### src/rtl/capture_ctrl.sv
// Acquisition sequencer: edge trigger with pre-trigger depth, streaming samples through a
// staging FIFO into an SDRAM ring buffer via a write-only arbiter port.
module capture_ctrl #(
  parameter int unsigned   AN      = 24,
  parameter int unsigned   DN      = 16,
  parameter int unsigned   BURST   = 8,
  parameter logic [AN-1:0] BASE    = 24'he00000,
  parameter int unsigned   DEPTH   = 1024,
  parameter int unsigned   PRE     = 256,
  parameter int unsigned   ADCN    = 10,
  parameter int unsigned   AUTO_TO = 65535
) (
  input  logic            clk_sys_i,
  input  logic            reset_i,
  input  logic            arm_i,
  input  logic            stop_i,
  input  logic [1:0]      mode_i,
  input  logic            edge_i,
  input  logic [ADCN-1:0] level_i,
  input  logic            smp_valid_i,
  input  logic [ADCN-1:0] smp_data_i,
  output logic            req_o,
  output logic [AN-1:0]   req_addr_o,
  output logic [DN-1:0]   req_data_o,
  output logic            req_wr_o,
  input  logic            req_ack_i,
  output logic            busy_o,
  output logic            done_o,
  output logic [AN-1:0]   trig_addr_o,
  output logic            overrun_o
);

  localparam int unsigned FifoDepth = 2 * BURST;
  localparam int unsigned PtrW      = $clog2(FifoDepth);
  localparam int unsigned CntW      = $clog2(FifoDepth + 1);
  localparam int unsigned BeatW     = $clog2(BURST + 1);
  localparam int unsigned OffW      = $clog2(DEPTH);
  localparam int unsigned RecW      = $clog2(DEPTH + 1);
  localparam int unsigned AutoW     = $clog2(AUTO_TO + 1);

  typedef enum logic [2:0] {StIdle, StPre, StWait, StPost, StFlush} state_e;

  state_e            state_q, state_d;
  logic [ADCN-1:0]   mem_q [FifoDepth];
  logic [PtrW-1:0]   rd_q, rd_d, wr_q, wr_d;
  logic [CntW-1:0]   cnt_q, cnt_d;
  logic [OffW-1:0]   off_q, off_d, wptr_q, wptr_d, addr_q, addr_d, trig_q, trig_d;
  logic              burst_q, burst_d, done_q, done_d, overrun_q, overrun_d;
  logic [BeatW-1:0]  beat_q, beat_d, len_q, len_d;
  logic [RecW-1:0]   pre_cnt_q, pre_cnt_d, post_cnt_q, post_cnt_d;
  logic [AutoW-1:0]  wait_cnt_q, wait_cnt_d;
  logic [ADCN-1:0]   prev_q, prev_d;
  logic              prev_vld_q, prev_vld_d;

  logic capturing, full, accept, pop, edge_hit, auto_hit, start, burst_end;

  always_comb begin
    capturing = (state_q == StPre) || (state_q == StWait) || (state_q == StPost);
    full      = (cnt_q == CntW'(FifoDepth));
    accept    = capturing && smp_valid_i && !full && !stop_i;
    pop       = burst_q && req_ack_i;
    if (edge_i) begin
      edge_hit = prev_vld_q && (prev_q > level_i) && (smp_data_i <= level_i);
    end else begin
      edge_hit = prev_vld_q && (prev_q < level_i) && (smp_data_i >= level_i);
    end
    auto_hit  = (mode_i == 2'd0) && (wait_cnt_q == AutoW'(AUTO_TO - 1));
    // In FLUSH the tail may be shorter than a burst, so issue whatever is left.
    start     = !burst_q && ((cnt_q >= CntW'(BURST)) ||
                             ((state_q == StFlush) && (cnt_q != '0)));
    burst_end = pop && (beat_q == len_q - BeatW'(1));
  end

  // Sequencer FSM
  always_comb begin
    state_d    = state_q;
    done_d     = 1'b0;
    overrun_d  = overrun_q;
    trig_d     = trig_q;
    pre_cnt_d  = pre_cnt_q;
    post_cnt_d = post_cnt_q;
    wait_cnt_d = wait_cnt_q;
    prev_d     = prev_q;
    prev_vld_d = prev_vld_q;
    unique case (state_q)
      StIdle: begin
        if (arm_i || (done_q && !mode_i[1])) begin
          state_d   = StPre;
          pre_cnt_d = '0;
          if (arm_i) overrun_d = 1'b0;
        end
      end
      StPre: begin
        if (accept) begin
          pre_cnt_d = pre_cnt_q + RecW'(1);
          if (pre_cnt_q == RecW'(PRE - 1)) begin
            state_d    = StWait;
            prev_vld_d = 1'b0;
            wait_cnt_d = '0;
          end
        end
      end
      StWait: begin
        if (accept) begin
          prev_d     = smp_data_i;
          prev_vld_d = 1'b1;
          wait_cnt_d = wait_cnt_q + AutoW'(1);
          if (edge_hit || auto_hit) begin
            trig_d     = off_q;
            post_cnt_d = RecW'(1);
            state_d    = StPost;
          end
        end
      end
      StPost: begin
        if (accept) begin
          post_cnt_d = post_cnt_q + RecW'(1);
          if (post_cnt_q == RecW'(DEPTH - PRE - 1)) state_d = StFlush;
        end
      end
      StFlush: begin
        if ((pop && (cnt_q == CntW'(1))) || ((cnt_q == '0) && !burst_q)) begin
          state_d = StIdle;
          done_d  = 1'b1;
        end
      end
      default: state_d = StIdle;
    endcase
    if (capturing && smp_valid_i && full && !stop_i) overrun_d = 1'b1;
    if (stop_i) begin
      state_d   = StIdle;
      done_d    = 1'b0;
      overrun_d = overrun_q;
    end
  end

  // FIFO and write-burst datapath; wptr always tracks the ring offset of the FIFO head.
  always_comb begin
    burst_d = burst_q;
    beat_d  = beat_q;
    len_d   = len_q;
    addr_d  = addr_q;
    wptr_d  = wptr_q;
    rd_d    = rd_q;
    wr_d    = wr_q;
    off_d   = off_q;
    if (burst_q) begin
      if (pop) begin
        beat_d = beat_q + BeatW'(1);
        wptr_d = wptr_q + OffW'(1);
        rd_d   = rd_q + PtrW'(1);
        if (burst_end) begin
          burst_d = 1'b0;
          beat_d  = '0;
        end
      end
    end else if (start) begin
      burst_d = 1'b1;
      beat_d  = '0;
      addr_d  = wptr_q;
      len_d   = (cnt_q >= CntW'(BURST)) ? BeatW'(BURST) : BeatW'(cnt_q);
    end
    if (accept) begin
      wr_d  = wr_q + PtrW'(1);
      off_d = off_q + OffW'(1);
    end
    cnt_d = cnt_q + CntW'(accept) - CntW'(pop);
    if (stop_i) begin
      burst_d = 1'b0;
      beat_d  = '0;
      rd_d    = '0;
      wr_d    = '0;
      cnt_d   = '0;
      wptr_d  = off_q;
    end
  end

  always_ff @(posedge clk_sys_i) begin
    if (accept) mem_q[wr_q] <= smp_data_i;
  end

  always_ff @(posedge clk_sys_i) begin
    if (reset_i) begin
      state_q    <= StIdle;
      rd_q       <= '0;
      wr_q       <= '0;
      cnt_q      <= '0;
      off_q      <= '0;
      wptr_q     <= '0;
      addr_q     <= '0;
      trig_q     <= '0;
      burst_q    <= 1'b0;
      done_q     <= 1'b0;
      overrun_q  <= 1'b0;
      beat_q     <= '0;
      len_q      <= '0;
      pre_cnt_q  <= '0;
      post_cnt_q <= '0;
      wait_cnt_q <= '0;
      prev_q     <= '0;
      prev_vld_q <= 1'b0;
    end else begin
      state_q    <= state_d;
      rd_q       <= rd_d;
      wr_q       <= wr_d;
      cnt_q      <= cnt_d;
      off_q      <= off_d;
      wptr_q     <= wptr_d;
      addr_q     <= addr_d;
      trig_q     <= trig_d;
      burst_q    <= burst_d;
      done_q     <= done_d;
      overrun_q  <= overrun_d;
      beat_q     <= beat_d;
      len_q      <= len_d;
      pre_cnt_q  <= pre_cnt_d;
      post_cnt_q <= post_cnt_d;
      wait_cnt_q <= wait_cnt_d;
      prev_q     <= prev_d;
      prev_vld_q <= prev_vld_d;
    end
  end

  always_comb begin
    req_o       = burst_q;
    req_wr_o    = burst_q;
    req_addr_o  = BASE + AN'(addr_q);
    req_data_o  = DN'(mem_q[rd_q]);
    busy_o      = (state_q != StIdle);
    done_o      = done_q;
    trig_addr_o = AN'(trig_q);
    overrun_o   = overrun_q;
  end

endmodule
### config.mk
export PLATFORM = asap7
export DESIGN_NAME = capture_ctrl
export DESIGN_NICKNAME = d
export VERILOG_FILES = /design/src/rtl/capture_ctrl.sv
export SDC_FILE = /design/constraint.sdc
export NUM_CORES = 1
export LEC_CHECK = 0
export BUFFER_PORTS_ARGS = -buffer_cell BUFx3_ASAP7_75t_R
export CAP_MARGIN = 15
export CELL_PAD_IN_SITES_DETAIL_PLACEMENT = 1
export CELL_PAD_IN_SITES_GLOBAL_PLACEMENT = 2
export CORE_MARGIN = 2
export CORE_UTILIZATION = 40
export CORNER = BC
export CTS_CLUSTER_DIAMETER = 8
export DETAILED_ROUTE_END_ITERATION = 8
export PLACE_DENSITY = 0.87
export SYNTH_ARGS = -nofsm -noshare
export SYNTH_HDL_FRONTEND = slang
export SYNTH_SLANG_ARGS = --single-unit
### constraint.sdc
# times in ps, capacitances in fF
create_clock -name clk_sys_i -period 320 [get_ports clk_sys_i]
set_input_delay 32 -clock clk_sys_i [delete_from_list [all_inputs] [get_ports clk_sys_i]]
set_output_delay 32 -clock clk_sys_i [all_outputs]
set_load 2 [all_outputs]
==> results of run 1 <==
tightest hold or removal path: stages:
cell and delay (ps):
BUFx2 11, BUFx3 21, OA21x2 21
sequential cells by signal (all words and copies together) (netlist names), named ones only:
| signal | count |
|---|---|
| off_q | 10 |
| prev_q | 10 |
| pre_cnt_q | 11 |
| prev_vld_q | 1 |
| done_o | 1 |
| len_q | 4 |
| req_o | 1 |
| post_cnt_q | 11 |
| addr_q | 10 |
| wait_cnt_q | 16 |
| wptr_q | 10 |
| beat_q | 4 |
| mem_q | 160 |
| trig_q | 10 |
| wr_q | 4 |
| rd_q | 4 |
| state_q | 3 |
| cnt_q | 5 |
| overrun_o | 1 |
timing repair:
action                                 CTS  global route
hold buffers                            10             1
setup buffers                            1             4
pin swaps                                0             0
setup endpoints to repair               10             9
endpoints found under the hold margin  116             2
gates resized for setup                  3             4
per-stage QoR:
step / instance area [um^2] / hold slack (ps) / utilization [%]
final: 223 / 5.60 / 43.7
after global routing: 223 / 2.01 / 43.7
after CTS: 222 / 0.0355 / 43.6
after detailed placement: 213 / 44.8 / 41.7
after global placement: 213 / 44.4 / 41.7
after floorplan: 209 / 35.6 / -
layer usage:
metal / vias to the layer above / share of wire [%]
M7: - / 0
M6: 0 / 0
M5: 0 / 2.7
M4: 94 / 6.2
M3: 471 / 50
M2: 7840 / 41
M1: 5574 / -
area by class of cell:
| type | instances | area share, % |
|---|---|---|
| clock buffers | 27 | 3.46 |
| clock inverters | 6 | 0.406 |
| inverters | 175 | 3.45 |
| multi-input cells | 1077 | 48.3 |
| flip-flops and latches | 280 | 36.7 |
| well taps | 166 | 2.17 |
| tie cells | 34 | 0.668 |
| repair buffers | 119 | 4.90 |
final timing paths:
check / from / endpoint / slack [ps] / depth (start not counted)
hold reg to reg: wait_cnt_q[5] / wait_cnt_q[6] / 42 / 2
setup reg to reg: prev_q[7] / trig_q[9] / 32 / 9
setup / recovery: flip-flop / req_data_o[9] / -1 / 6
hold / removal: smp_data_i[1] / mem_q[4][1] / 6 / 3
kinds of logic (layout without fill, tap and decap cells):
group	after synthesis	count (layout)
XOR/XNOR	41	41
adder cells (fa/ha/maj)	3	3
buffers and inverters	325	327
AND/OR/NAND/NOR	577	577
other	2	34
flip-flops	280	280
AO/OA/AOI/OAI	456	456
layout by cell type (no fill, tap or decap), types with 8 or more instances in the layout:
master / count
OR3x1: 88
AND3x1: 45
BUFx6f: 8
DFFHQNx1: 278
AOI21x1: 18
XOR2x2: 12
OAI21x1: 27
BUFx16f: 16
OA21x2: 192
AND2x2: 38
NOR2x1: 42
OR2x2: 31
OR4x1: 24
OA211x2: 112
NAND2x1: 287
AO21x1: 82
INVx1: 173
XNOR2x2: 28
BUFx3: 96
BUFx2: 13
TIELOx1: 31
AND4x1: 8
power breakdown:
part,total [uW],switching (uW),internal [uW]
registers,1420,39.9,1380
logic,384,169,215
clock network,1220,524,698
total,3030,733,2300
==> impl_results.md, run 1 <==
* Status: finished, violations left
* Failing checks: negative setup slack
* Fillers at about 3200
* First-pass GRT wire length at 6950 um
* Root Driver: BUFx8
* GP Congestion at 0.540
* # diodes at 0
* Max Freq at between 3 and 4 GHz
* Crit end category: output pin
* M3 Wirelength at around 2200 um
* Max VDD drop at approximately 5200 uV
* DIE HEIGHT at about 27 um
* Share of the synthesized area in the top cell type at 39.3%
* Power density over the cells at ~14000 nW/um^2
* Synthesized flop and latch total at 280
* Xor/xnor share of the synthesized area at 3.17%
* Post-synthesis compound-gate area fraction at about a quarter
* IO buf count at 63
* Area grow syn2layout at 7.10%
* Slew HR at between 50% and 60%
* Max-cap viol count at 0
* Worst Setup Start Kind: flip-flop
* Die W at around 27 um
* Worst endpoint required time at roughly 290 ps
* Initial DRC count at approximately 340
* M3 Use GR at roughly 15%
* CTS tree: built
* WL per Instance at around 2.4 um
* Post-synth cell types at 40
* Clock Latency Late Sink at a little under 70 ps
* WL M2 at ~1800 um
* Multi-input gate area at ~110 um^2
* Routed wl M4 at between 200 and 300 um
* Min Tclk post-route at 321 ps
* Non-Filler Instances at ~1900
* Overall Global Routing Usage at 7.24%
* Most used cell, CP: OA211x2
* Worst Max-Slew Pin Slew at 141 ps
* Crit-path max cell delay at 48 ps
* Drt first pass iters at 4
* Gr busiest metal: M2
* Syn_area_per_cell at roughly 0.12 um^2
* Synth area leaders: DFFHQNx1, NAND2x1, OA21x2, OA211x2, BUFx2
* Syn Std Cell Area at 208 um^2
* Adder-Cell Fraction of Synth Area at 0.224%
* Post-synth top flop: DFFHQNx1
* CTS buffer count at 19
* Nets@finish at 1736
* CP Cell Sequence: BUFx10 -> OA211x2 -> OR3x1 -> OA211x2 -> AO21x1 -> BUFx3
* Largest net degree at the start of global routing at 57
* Min-delay worst type: in -> reg
* Placed Cells at approximately 1800
* Max-slew violations at 0
* Post-synthesis sequential area ratio at 39.3%
* Syn Inst Count at 1684
* Final Hold Fails at 0
* Number of H-tree levels at 1
* FF/Latch Area at just over 80 um^2
* Drt via density at 7.42
* Drt drc at 0
* Worst path arrival time at approximately 290 ps
* Fin crit share at 100%
* Synth area leader: DFFHQNx1
* Initial Util at about two fifths
* Count of final setup violators at 1
* Largest family of logic cells by synthesized area: simple AND/OR/NAND/NOR gates
* Total number of vias at 14000
* Setup Crit Path Kind: reg -> out
* Routed WL at approximately 4500 um
* Setup WS post-layout at -0.954 ps
* DP Worst Slack at between 30 and 40 ps
* CP max stage cell: DFFHQNx2
* Skew final at around 7.9 ps
* Static Leak at 0.154 uW
* Share of flip-flops with an asynchronous set or reset at 0%
* Post-route ant nets at 0
* Synth cell count leaders: NAND2x1, DFFHQNx1, OA21x2
* Grt total ovfl at 0
* Vias in the first global route at 13300
* CP delay by family, top: compound AO/OA/AOI/OAI gates
* Yosys warning total at 1
* Global Route M2 Usage at ~17%
* M4 Usage GRT at roughly 1.5%
* Site row count at 83
* Buf/Inv on CP at 2
* Setup_tns at -0.954 ps
* Share of layout cells above drive strength 1 at 33.8%
* Clk sinks at 280
* Post-synthesis simple-gate area fraction at 24.8%
* # IOs at 98
* Core area at a little over 500 um^2
* Overall power at 3030 uW
* Reg clk slew, reported paths at 14 ps
* Count leader, synth: NAND2x1
* Full die area at 718 um^2
* Detailed Place HPWL at 3070 um
* CTS max path bufs at 3
* Crit Path Max Fanout at 56
Power figures use the tool's default switching activity.
==> run 2: changes to the inputs <==
Settings changed: ABC_AREA set to 1, CELL_PAD_IN_SITES_GLOBAL_PLACEMENT 2 to 1, CORE_UTILIZATION 40 to 49, PLACE_DENSITY 0.87 to 0.89.
==> run 2 against run 1 <==
Compared with the run above:
- die area down 13%
- clock power decreased by 3%
- critical path type unchanged
- routed wire length up 11%
- worst hold slack improved by 0.47 ps
- flip-flop and latch count is the same
- cell count grew 6.3%
- largest cell class unchanged
- utilization increased by 9.5 points
- sequential power hardly changed
- critical endpoint is now req_data_o[6]
- the flow now finishes without violations
==> impl_results.md, run 2 <==
* Syn Std Cell Area at 217 um^2 (+4.4%)
* Fillers at 3023 (-4.1%)
* # diodes at 0 (unchanged)
* CTS max path bufs at 3 (unchanged)
* Final Hold Fails at 0 (unchanged)
* Power density over the cells at 12800 nW/um^2 (-6.0%)
* Vias in the first global route at 14600 (+10%)
* First-pass GRT wire length at 7610 um (+9.5%)
* Yosys warning total at 1 (unchanged)
* Top flop regs: mem_q: 160 flops, wait_cnt_q: 16 flops
* Detailed Place HPWL at 3320 um (+8.4%)
* DIE HEIGHT at 25.1 um (-6.5%)
* Final Cell Area at 232 um^2 (+4.0%)
* Worst Max-Slew Pin Slew at 119 ps (-21.9 ps)
* WL M2 at 1770 um (-3.9%)
* Worst endpoint required time at 288 ps (about the same)
* Crit end category: output pin
* Number of H-tree levels at 2 (+1)
* IO buf count at 63 (unchanged)
* Post-route ant nets at 0 (unchanged)
* Max VDD drop at 4790 uV (-7.4%)
* Max Freq at 3.22 GHz (+3.2%)
* Share of flip-flops with an asynchronous set or reset at 0% (unchanged)
* Count leader, synth: DFFHQNx1
* Root Driver: BUFx4
* Worst path arrival time at 279 ps (-10 ps)
* Routed wl M4 at 442 um (+59%)
* RSZ-0062 raised after global routing: yes
* Share of layout cells above drive strength 1 at 28.2% (-5.5 points)
* Hold EP: mem_q[0][6]
* Switching Power at 727 uW (-0.86%)
* Max-slew violations at 0 (unchanged)
* Syn_area_per_cell at 0.123 um^2 (-0.78%)
* Initial Util at 49.9% (+9.0 points)
* Total number of vias at 15100 (+7.7%)
* Max reg flops at 160 (unchanged)
* Reg clk slew, reported paths at 12 ps (-2 ps)
* # IOs at 98 (unchanged)
* Clock power frac at 39.8% (-0.5 points)
* Syn Inst Count at 1772 (+5.2%)
* Comb power frac at 13.2% (+0.5 points)
* GP Congestion at 0.562 (+4.1%)
* Drt drc at 0 (unchanged)
* Drt first pass iters at 4 (unchanged)
* CTS tree: built
* Core area at 436 um^2 (-15%)
* Max-cap viol count at 0 (unchanged)
* Min-delay src: smp_data_i[6]
* Most frequent cells in the layout: DFFHQNx1, NAND2x1, OA21x2
* Reg2reg path depth at 9 (unchanged)
* Initial DRC count at 358 (+6.9%)
* Full die area at 628 um^2 (-13%)
* Die W at 25.1 um (-6.5%)
* Post-synth cell types at 44 (+10%)
* Synth area leader: DFFHQNx1
* Site row count at 77 (-7.2%)
* Synthesized flop and latch total at 280 (unchanged)
* Hold path depth at 3 (unchanged)
* Min Tclk post-route at 311 ps (-10.0 ps)
* Most flop-heavy register: mem_q
* Skew final at 4.42 ps (-3.50 ps)
* Worst r2r src: state_q[1]
* Setup Crit Path Kind: reg -> out
* Static Leak at 0.160 uW (+4.2%)
* Clock Latency Late Sink at 72 ps (+3 ps)
* Worst Setup Start Kind: flip-flop
* Fin crit share at 97.2% (-3.1 points)
* Overall Global Routing Usage at 9.35% (+2.1 points)
* Min-delay worst type: in -> reg
* DP Area at 220 um^2 (+3.6%)
* Pint at 2240 uW (-2.6%)
* Drt via density at 7.52 (+1.3%)
* Grt total ovfl at 0 (unchanged)
* Setup WS post-layout at 9.06 ps (+10.0 ps)
* Switching share of power at 24.5% (+0.33 points)
* Crit Path Max Fanout at 35 (-38%)
* Nets@finish at 1855 (+6.9%)
* WL per Instance at 2.46 um (+4.2%)
* R2R Setup Slk at 44 ps (+12 ps)
* Share of the synthesized area in the top cell type at 37.6% (-1.7 points)
* Leading cell type in the layout, fill and taps excluded: DFFHQNx1
* CTS buffer count at 35 (+16)
* Status: finished, final reports clean
* Post-synthesis sequential area ratio at 37.6% (-1.7 points)
* M3 Wirelength at 2580 um (+17%)
* Post-synth top flop: DFFHQNx1
* Slew HR at 62.7% (+6.8 points)
* Clk sinks at 280 (unchanged)
* Synth cell count leaders: DFFHQNx1, NAND2x1, OA21x2
* Routed WL at 4940 um (+11%)
* DP Worst Slack at 42.5 ps (+9.95 ps)
* Area grow syn2layout at 6.69%
* Sequential fraction of design power at 47.0% (about the same)
* RR Endpoint: mem_q[9][4]
* Count of final setup violators at 0 (-1)
* Largest net degree at the start of global routing at 47 (-18%)
* Synth area leaders: DFFHQNx1, OA21x2, NAND2x1, AO21x1, NOR2x1
run 2: cell count changes in the layout (fill, tap and decap cells not counted), sizes merged, moves of 42 or more:
cell,previous run,this run
NOR2,43,169
AO21,82,201
OA211,112,12
OR3,88,2
BUF,146,189
NAND2,287,245
run 2: stage by stage:
step                      hold slack, ps  total power, uW  cells  TNS [ps]  util (%)
after CTS                         0.0141             2970   1999         0      53.1
after detailed placement            41.0             1820   1913         0      50.6
after global placement              40.7             1820   1913         0      50.6
after floorplan                     37.6             1740   1804         0         -
after global routing               0.955             3040   2003     -2.54      53.2
final                               6.07             2970   2003         0      53.2
run 2: what timing repair did:
item	in CTS	in global routing
pin swaps	0	0
endpoints found under the hold margin	135	8
gates resized for setup	1	8
setup buffers	0	0
hold buffers	25	4
endpoints found under the setup margin	4	6
run 2: worst max-delay path: stages (launching register included):
cell	delay, ps
DFFHQNx2	55
INVx5	17
BUFx12f	21
AO21x1	23
AO21x1	17
AO21x1	16
NAND2x1	11
AO22x1	18
BUFx3	14
run 2: logic make-up (layout without fill, tap and decap cells):
kind of cell	Yosys count	after routing	synth area share, %
compound gates	547	547	25.7
other cells	2	34	0.0403
xor+xnor	48	48	3.63
buf+inv	348	393	9.65
simple gates	541	541	23.0
flops	280	280	37.6
fa+ha+maj	6	6	0.396
run 2: area by class of cell:
cell class	instances	area, um^2	share of cell area [%]
tie cells	34	1.49	0.642
flip-flops and latches	280	81.7	35.2
well taps	154	4.49	1.94
inverters	202	9.08	3.92
multi-input cells	1142	114	49.4
clock inverters	2	0.190	0.0818
clock buffers	59	8.79	3.79
repair buffers	130	11.5	4.98
run 2: power groups by stage:
stage / Sequential, uW / Combinational, uW / Clock, uW
2_1_floorplan: 1430 / 311 / 0
3_3_place_gp: 1440 / 381 / 0
3_5_place_dp: 1440 / 385 / 0
4_1_cts: 1390 / 395 / 1180
5_1_grt: 1390 / 410 / 1230
6_report: 1390 / 392 / 1180
run 2: how the worst max path moves through the flow:
stage	to	slack (ps)	depth (start not counted)
after floorplan	cnt_q[4]	45	12
after global placement	pre_cnt_q[1]	46	11
after detailed placement	pre_cnt_q[1]	43	11
after CTS	req_data_o[4]	3	8
after global routing	req_data_o[4]	-0.9	8
final	req_data_o[6]	9	8
run 2: layer usage:
| metal | part of all wire, % | GRT usage (%) |
|---|---|---|
| M2 | 36 | 19.7 |
| M4 | 9.0 | 2.22 |
| M3 | 52 | 21.0 |
| M7 | 0 | 0 |
| M6 | 0 | 0 |
| M5 | 2.9 | 2.00 |
==> run 3: changes to the inputs <==
Settings changed: BUFFER_PORTS_ARGS -buffer_cell BUFx3_ASAP7_75t_R to unset, CORE_UTILIZATION 49 to 56, CTS_BUF_LIST set to BUFx2_ASAP7_75t_R, DONT_BUFFER_PORTS set to 1, PLACE_DENSITY 0.89 to 0.95.
Clock period 320 ps to 380 ps, I/O delays scaled along.
==> run 3 against run 2 <==
Compared with the run above:
- sequential power is 16% lower
- sequential share of layout area grew 1.8 points
- utilization up 4.7 points
- clock-buffer cell count grew 6
- clock power down 44%
- combinational power decreased by 26%
- clock skew up 4.8 ps
- die area fell by 11%
- largest power group unchanged
- highest routed layer unchanged
==> impl_results.md, run 3 (same netlist as run 2, synthesis figures left out) <==
* Status: finished, final reports clean
* Drt first pass iters at 4 (unchanged)
* Setup_tns at 0 ps (unchanged)
* Hold Worst Slack at 6.29 ps (+0.212 ps)
* Reg clk slew, reported paths at 21 ps (+8 ps)
* Max Used Layer: M5
* DIE HEIGHT at 23.7 um (-5.4%)
* Post-route ant nets at 0 (unchanged)
* Worst Setup Start Kind: flip-flop
* CP max stage cell: INVx1
* Post-CTS Setup Inserts at 0 (unchanged)
* Total number of vias at 14500 (-3.7%)
* Leading cell type in the layout, fill and taps excluded: DFFHQNx1
* Worst endpoint required time at 342 ps (+54 ps)
* Most frequent cells in the layout: DFFHQNx1, NAND2x1, OA21x2
* CTS buffer count at 49 (+40%)
* Vias in the first global route at 14100 (-3.4%)
* Die W at 23.7 um (-5.4%)
* Largest net degree at the start of global routing at 89 (+89%)
* GP Congestion at 0.582 (+3.5%)
* Slew HR at 44.0% (-19 points)
* Routed wl M4 at 463 um (+4.8%)
* Area grow syn2layout at 1.64%
* CP Cell Sequence: INVx1 -> BUFx3 -> OA21x2 -> AO221x1 -> AO32x1
* Switching share of power at 28.6% (+4.1 points)
* Crit Path Max Fanout at 28 (-20%)
* Detailed Place HPWL at 3150 um (-5.3%)
* Top flop regs: mem_q: 160 flops, wait_cnt_q: 16 flops
* Number of H-tree levels at 2 (unchanged)
* Initial DRC count at 270 (-25%)
* Static Leak at 0.147 uW (-8.1%)
* Max VDD drop at 2960 uV (-38%)
* Initial Util at 57.0% (+7.1 points)
* Max reg flops at 160 (unchanged)
* Setup Crit Path Kind: reg -> out
* Clock Latency Late Sink at 78 ps (+6 ps)
* Routed WL at 4750 um (-3.8%)
* # diodes at 0 (unchanged)
* Fillers at 2764 (-8.6%)
* Setup WS post-layout at 34.5 ps (+25.4 ps)
* Power density over the cells at 9580 nW/um^2 (-25%)
* RSZ-0062 raised after global routing: no
* Max-cap viol count at 0 (unchanged)
* First-pass GRT wire length at 7330 um (-3.8%)
* Max Freq at a little under 3 GHz
* Drt drc at 0 (unchanged)
* Core area at 381 um^2 (-13%)
* Count of final setup violators at 0 (unchanged)
* Crit end category: output pin
* CTS max path bufs at 3 (unchanged)
* Full die area at 561 um^2 (-11%)
* Root Driver: BUFx2
* Sequential fraction of design power at 55.2% (+8.2 points)
* WL per Instance at 2.45 um (-0.41%)
* Fin crit share at between 90% and 100%
* IO buf count at 0 (-100%)
* Worst path arrival time at 308 ps (+29 ps)
* CTS tree: built
* Grt total ovfl at 0 (unchanged)
* Nets@finish at 1793 (-3.3%)
* Max-slew violations at 0 (unchanged)
* WL M2 at 1600 um (-9.4%)
* Comb power frac at 13.7% (+0.5 points)
* Drt via density at 7.50 (-0.29%)
* Worst Max-Slew Pin Slew at 179 ps (+59.9 ps)
* Min-delay worst type: in -> reg
* Clock power frac at 31.1% (-8.7 points)
* Clk sinks at 280 (unchanged)
* Share of layout cells above drive strength 1 at 25.9% (-2.3 points)
* Skew final at 9.24 ps (+4.82 ps)
* # IOs at 98 (unchanged)
* Overall Global Routing Usage at 9.93% (+0.58 points)
* DP Worst Slack at 84.8 ps (+42.2 ps)
* Min Tclk post-route at 346 ps
* Switching Power at 604 uW (-17%)
* Crit-path max cell delay at 65 ps (+10 ps)
* Most flop-heavy register: mem_q
* Site row count at 72 (-6.5%)
* M3 Wirelength at 2520 um (-2.4%)
* Final Hold Fails at 0 (unchanged)
* Pint at 1510 uW (-33%)
==> run 3: cell types whose count changed in the layout (fill, tap and decap cells not counted), moves of 2 or more <==
| cell | before | now |
|---|---|---|
| BUFx3 | 96 | 9 |
| BUFx2 | 39 | 107 |
| BUFx8 | 30 | 0 |
| INVx2 | 10 | 23 |
| BUFx4f | 10 | 0 |
| BUFx4 | 5 | 0 |
| BUFx12 | 3 | 0 |
| BUFx12f | 2 | 0 |
==> run 3: power groups by stage <==
stage / clock [uW] / sequential [uW] / combinational, uW
after floorplan: 0 / 1210 / 262
after global placement: 0 / 1210 / 257
after detailed placement: 0 / 1210 / 261
after CTS: 657 / 1170 / 287
after global routing: 701 / 1170 / 301
final: 658 / 1170 / 290
==> run 3: metrics by stage <==
step                      area [um^2]  utilization [%]  total power [uW]  cells
after floorplan                   219                -              1470   1804
after global placement            212             55.7              1470   1814
after detailed placement          212             55.7              1470   1814
after CTS                         221             57.9              2110   1934
after global routing              221             57.9              2170   1935
final                             221             57.9              2110   1935
==> run 3: area by class of cell <==
cell class                      instances  area [um^2]  area share (%)
Clock buffer                           65         4.74            2.15
Timing Repair Buffer                   54         4.29            1.94
Tie cell                               34         1.49           0.674
Clock inverter                         14        0.846           0.383
Multi-Input combinational cell       1142          114            51.9
Sequential cell                       280         81.7            37.0
Tap cell                              144         4.20            1.90
Inverter                              202         9.04            4.10
==> run 3: final timing paths <==
path | from | end | slack, ps | cells after the start
hold / removal | smp_data_i[4] | mem_q[3][4] | 6 | 3
hold reg to reg | pre_cnt_q[10] | pre_cnt_q[10] | 42 | 1
setup / recovery | flip-flop | req_data_o[5] | 34 | 5
setup reg to reg | cnt_q[1] | mem_q[0][8] | 77 | 7
==> run 3: routing by layer <==
metal / track usage (%) / up-vias
M7: 0 / -
M6: 0 / 0
M5: 2.43 / 0
M4: 3.02 / 163
M3: 22.4 / 735
M2: 20.0 / 7929
M1: - / 5679
==> run 3: what timing repair did <==
item                                   4_1_cts  5_1_grt
endpoints found under the hold margin      221        5
resized for setup                            0        0
hold buffers                                41        1
==> run 3: critical path: cells and delay by family (launching register included) <==
family	cells	cell delay [ps]
compound gates	3	69
buf+inv	2	111
flops	1	41
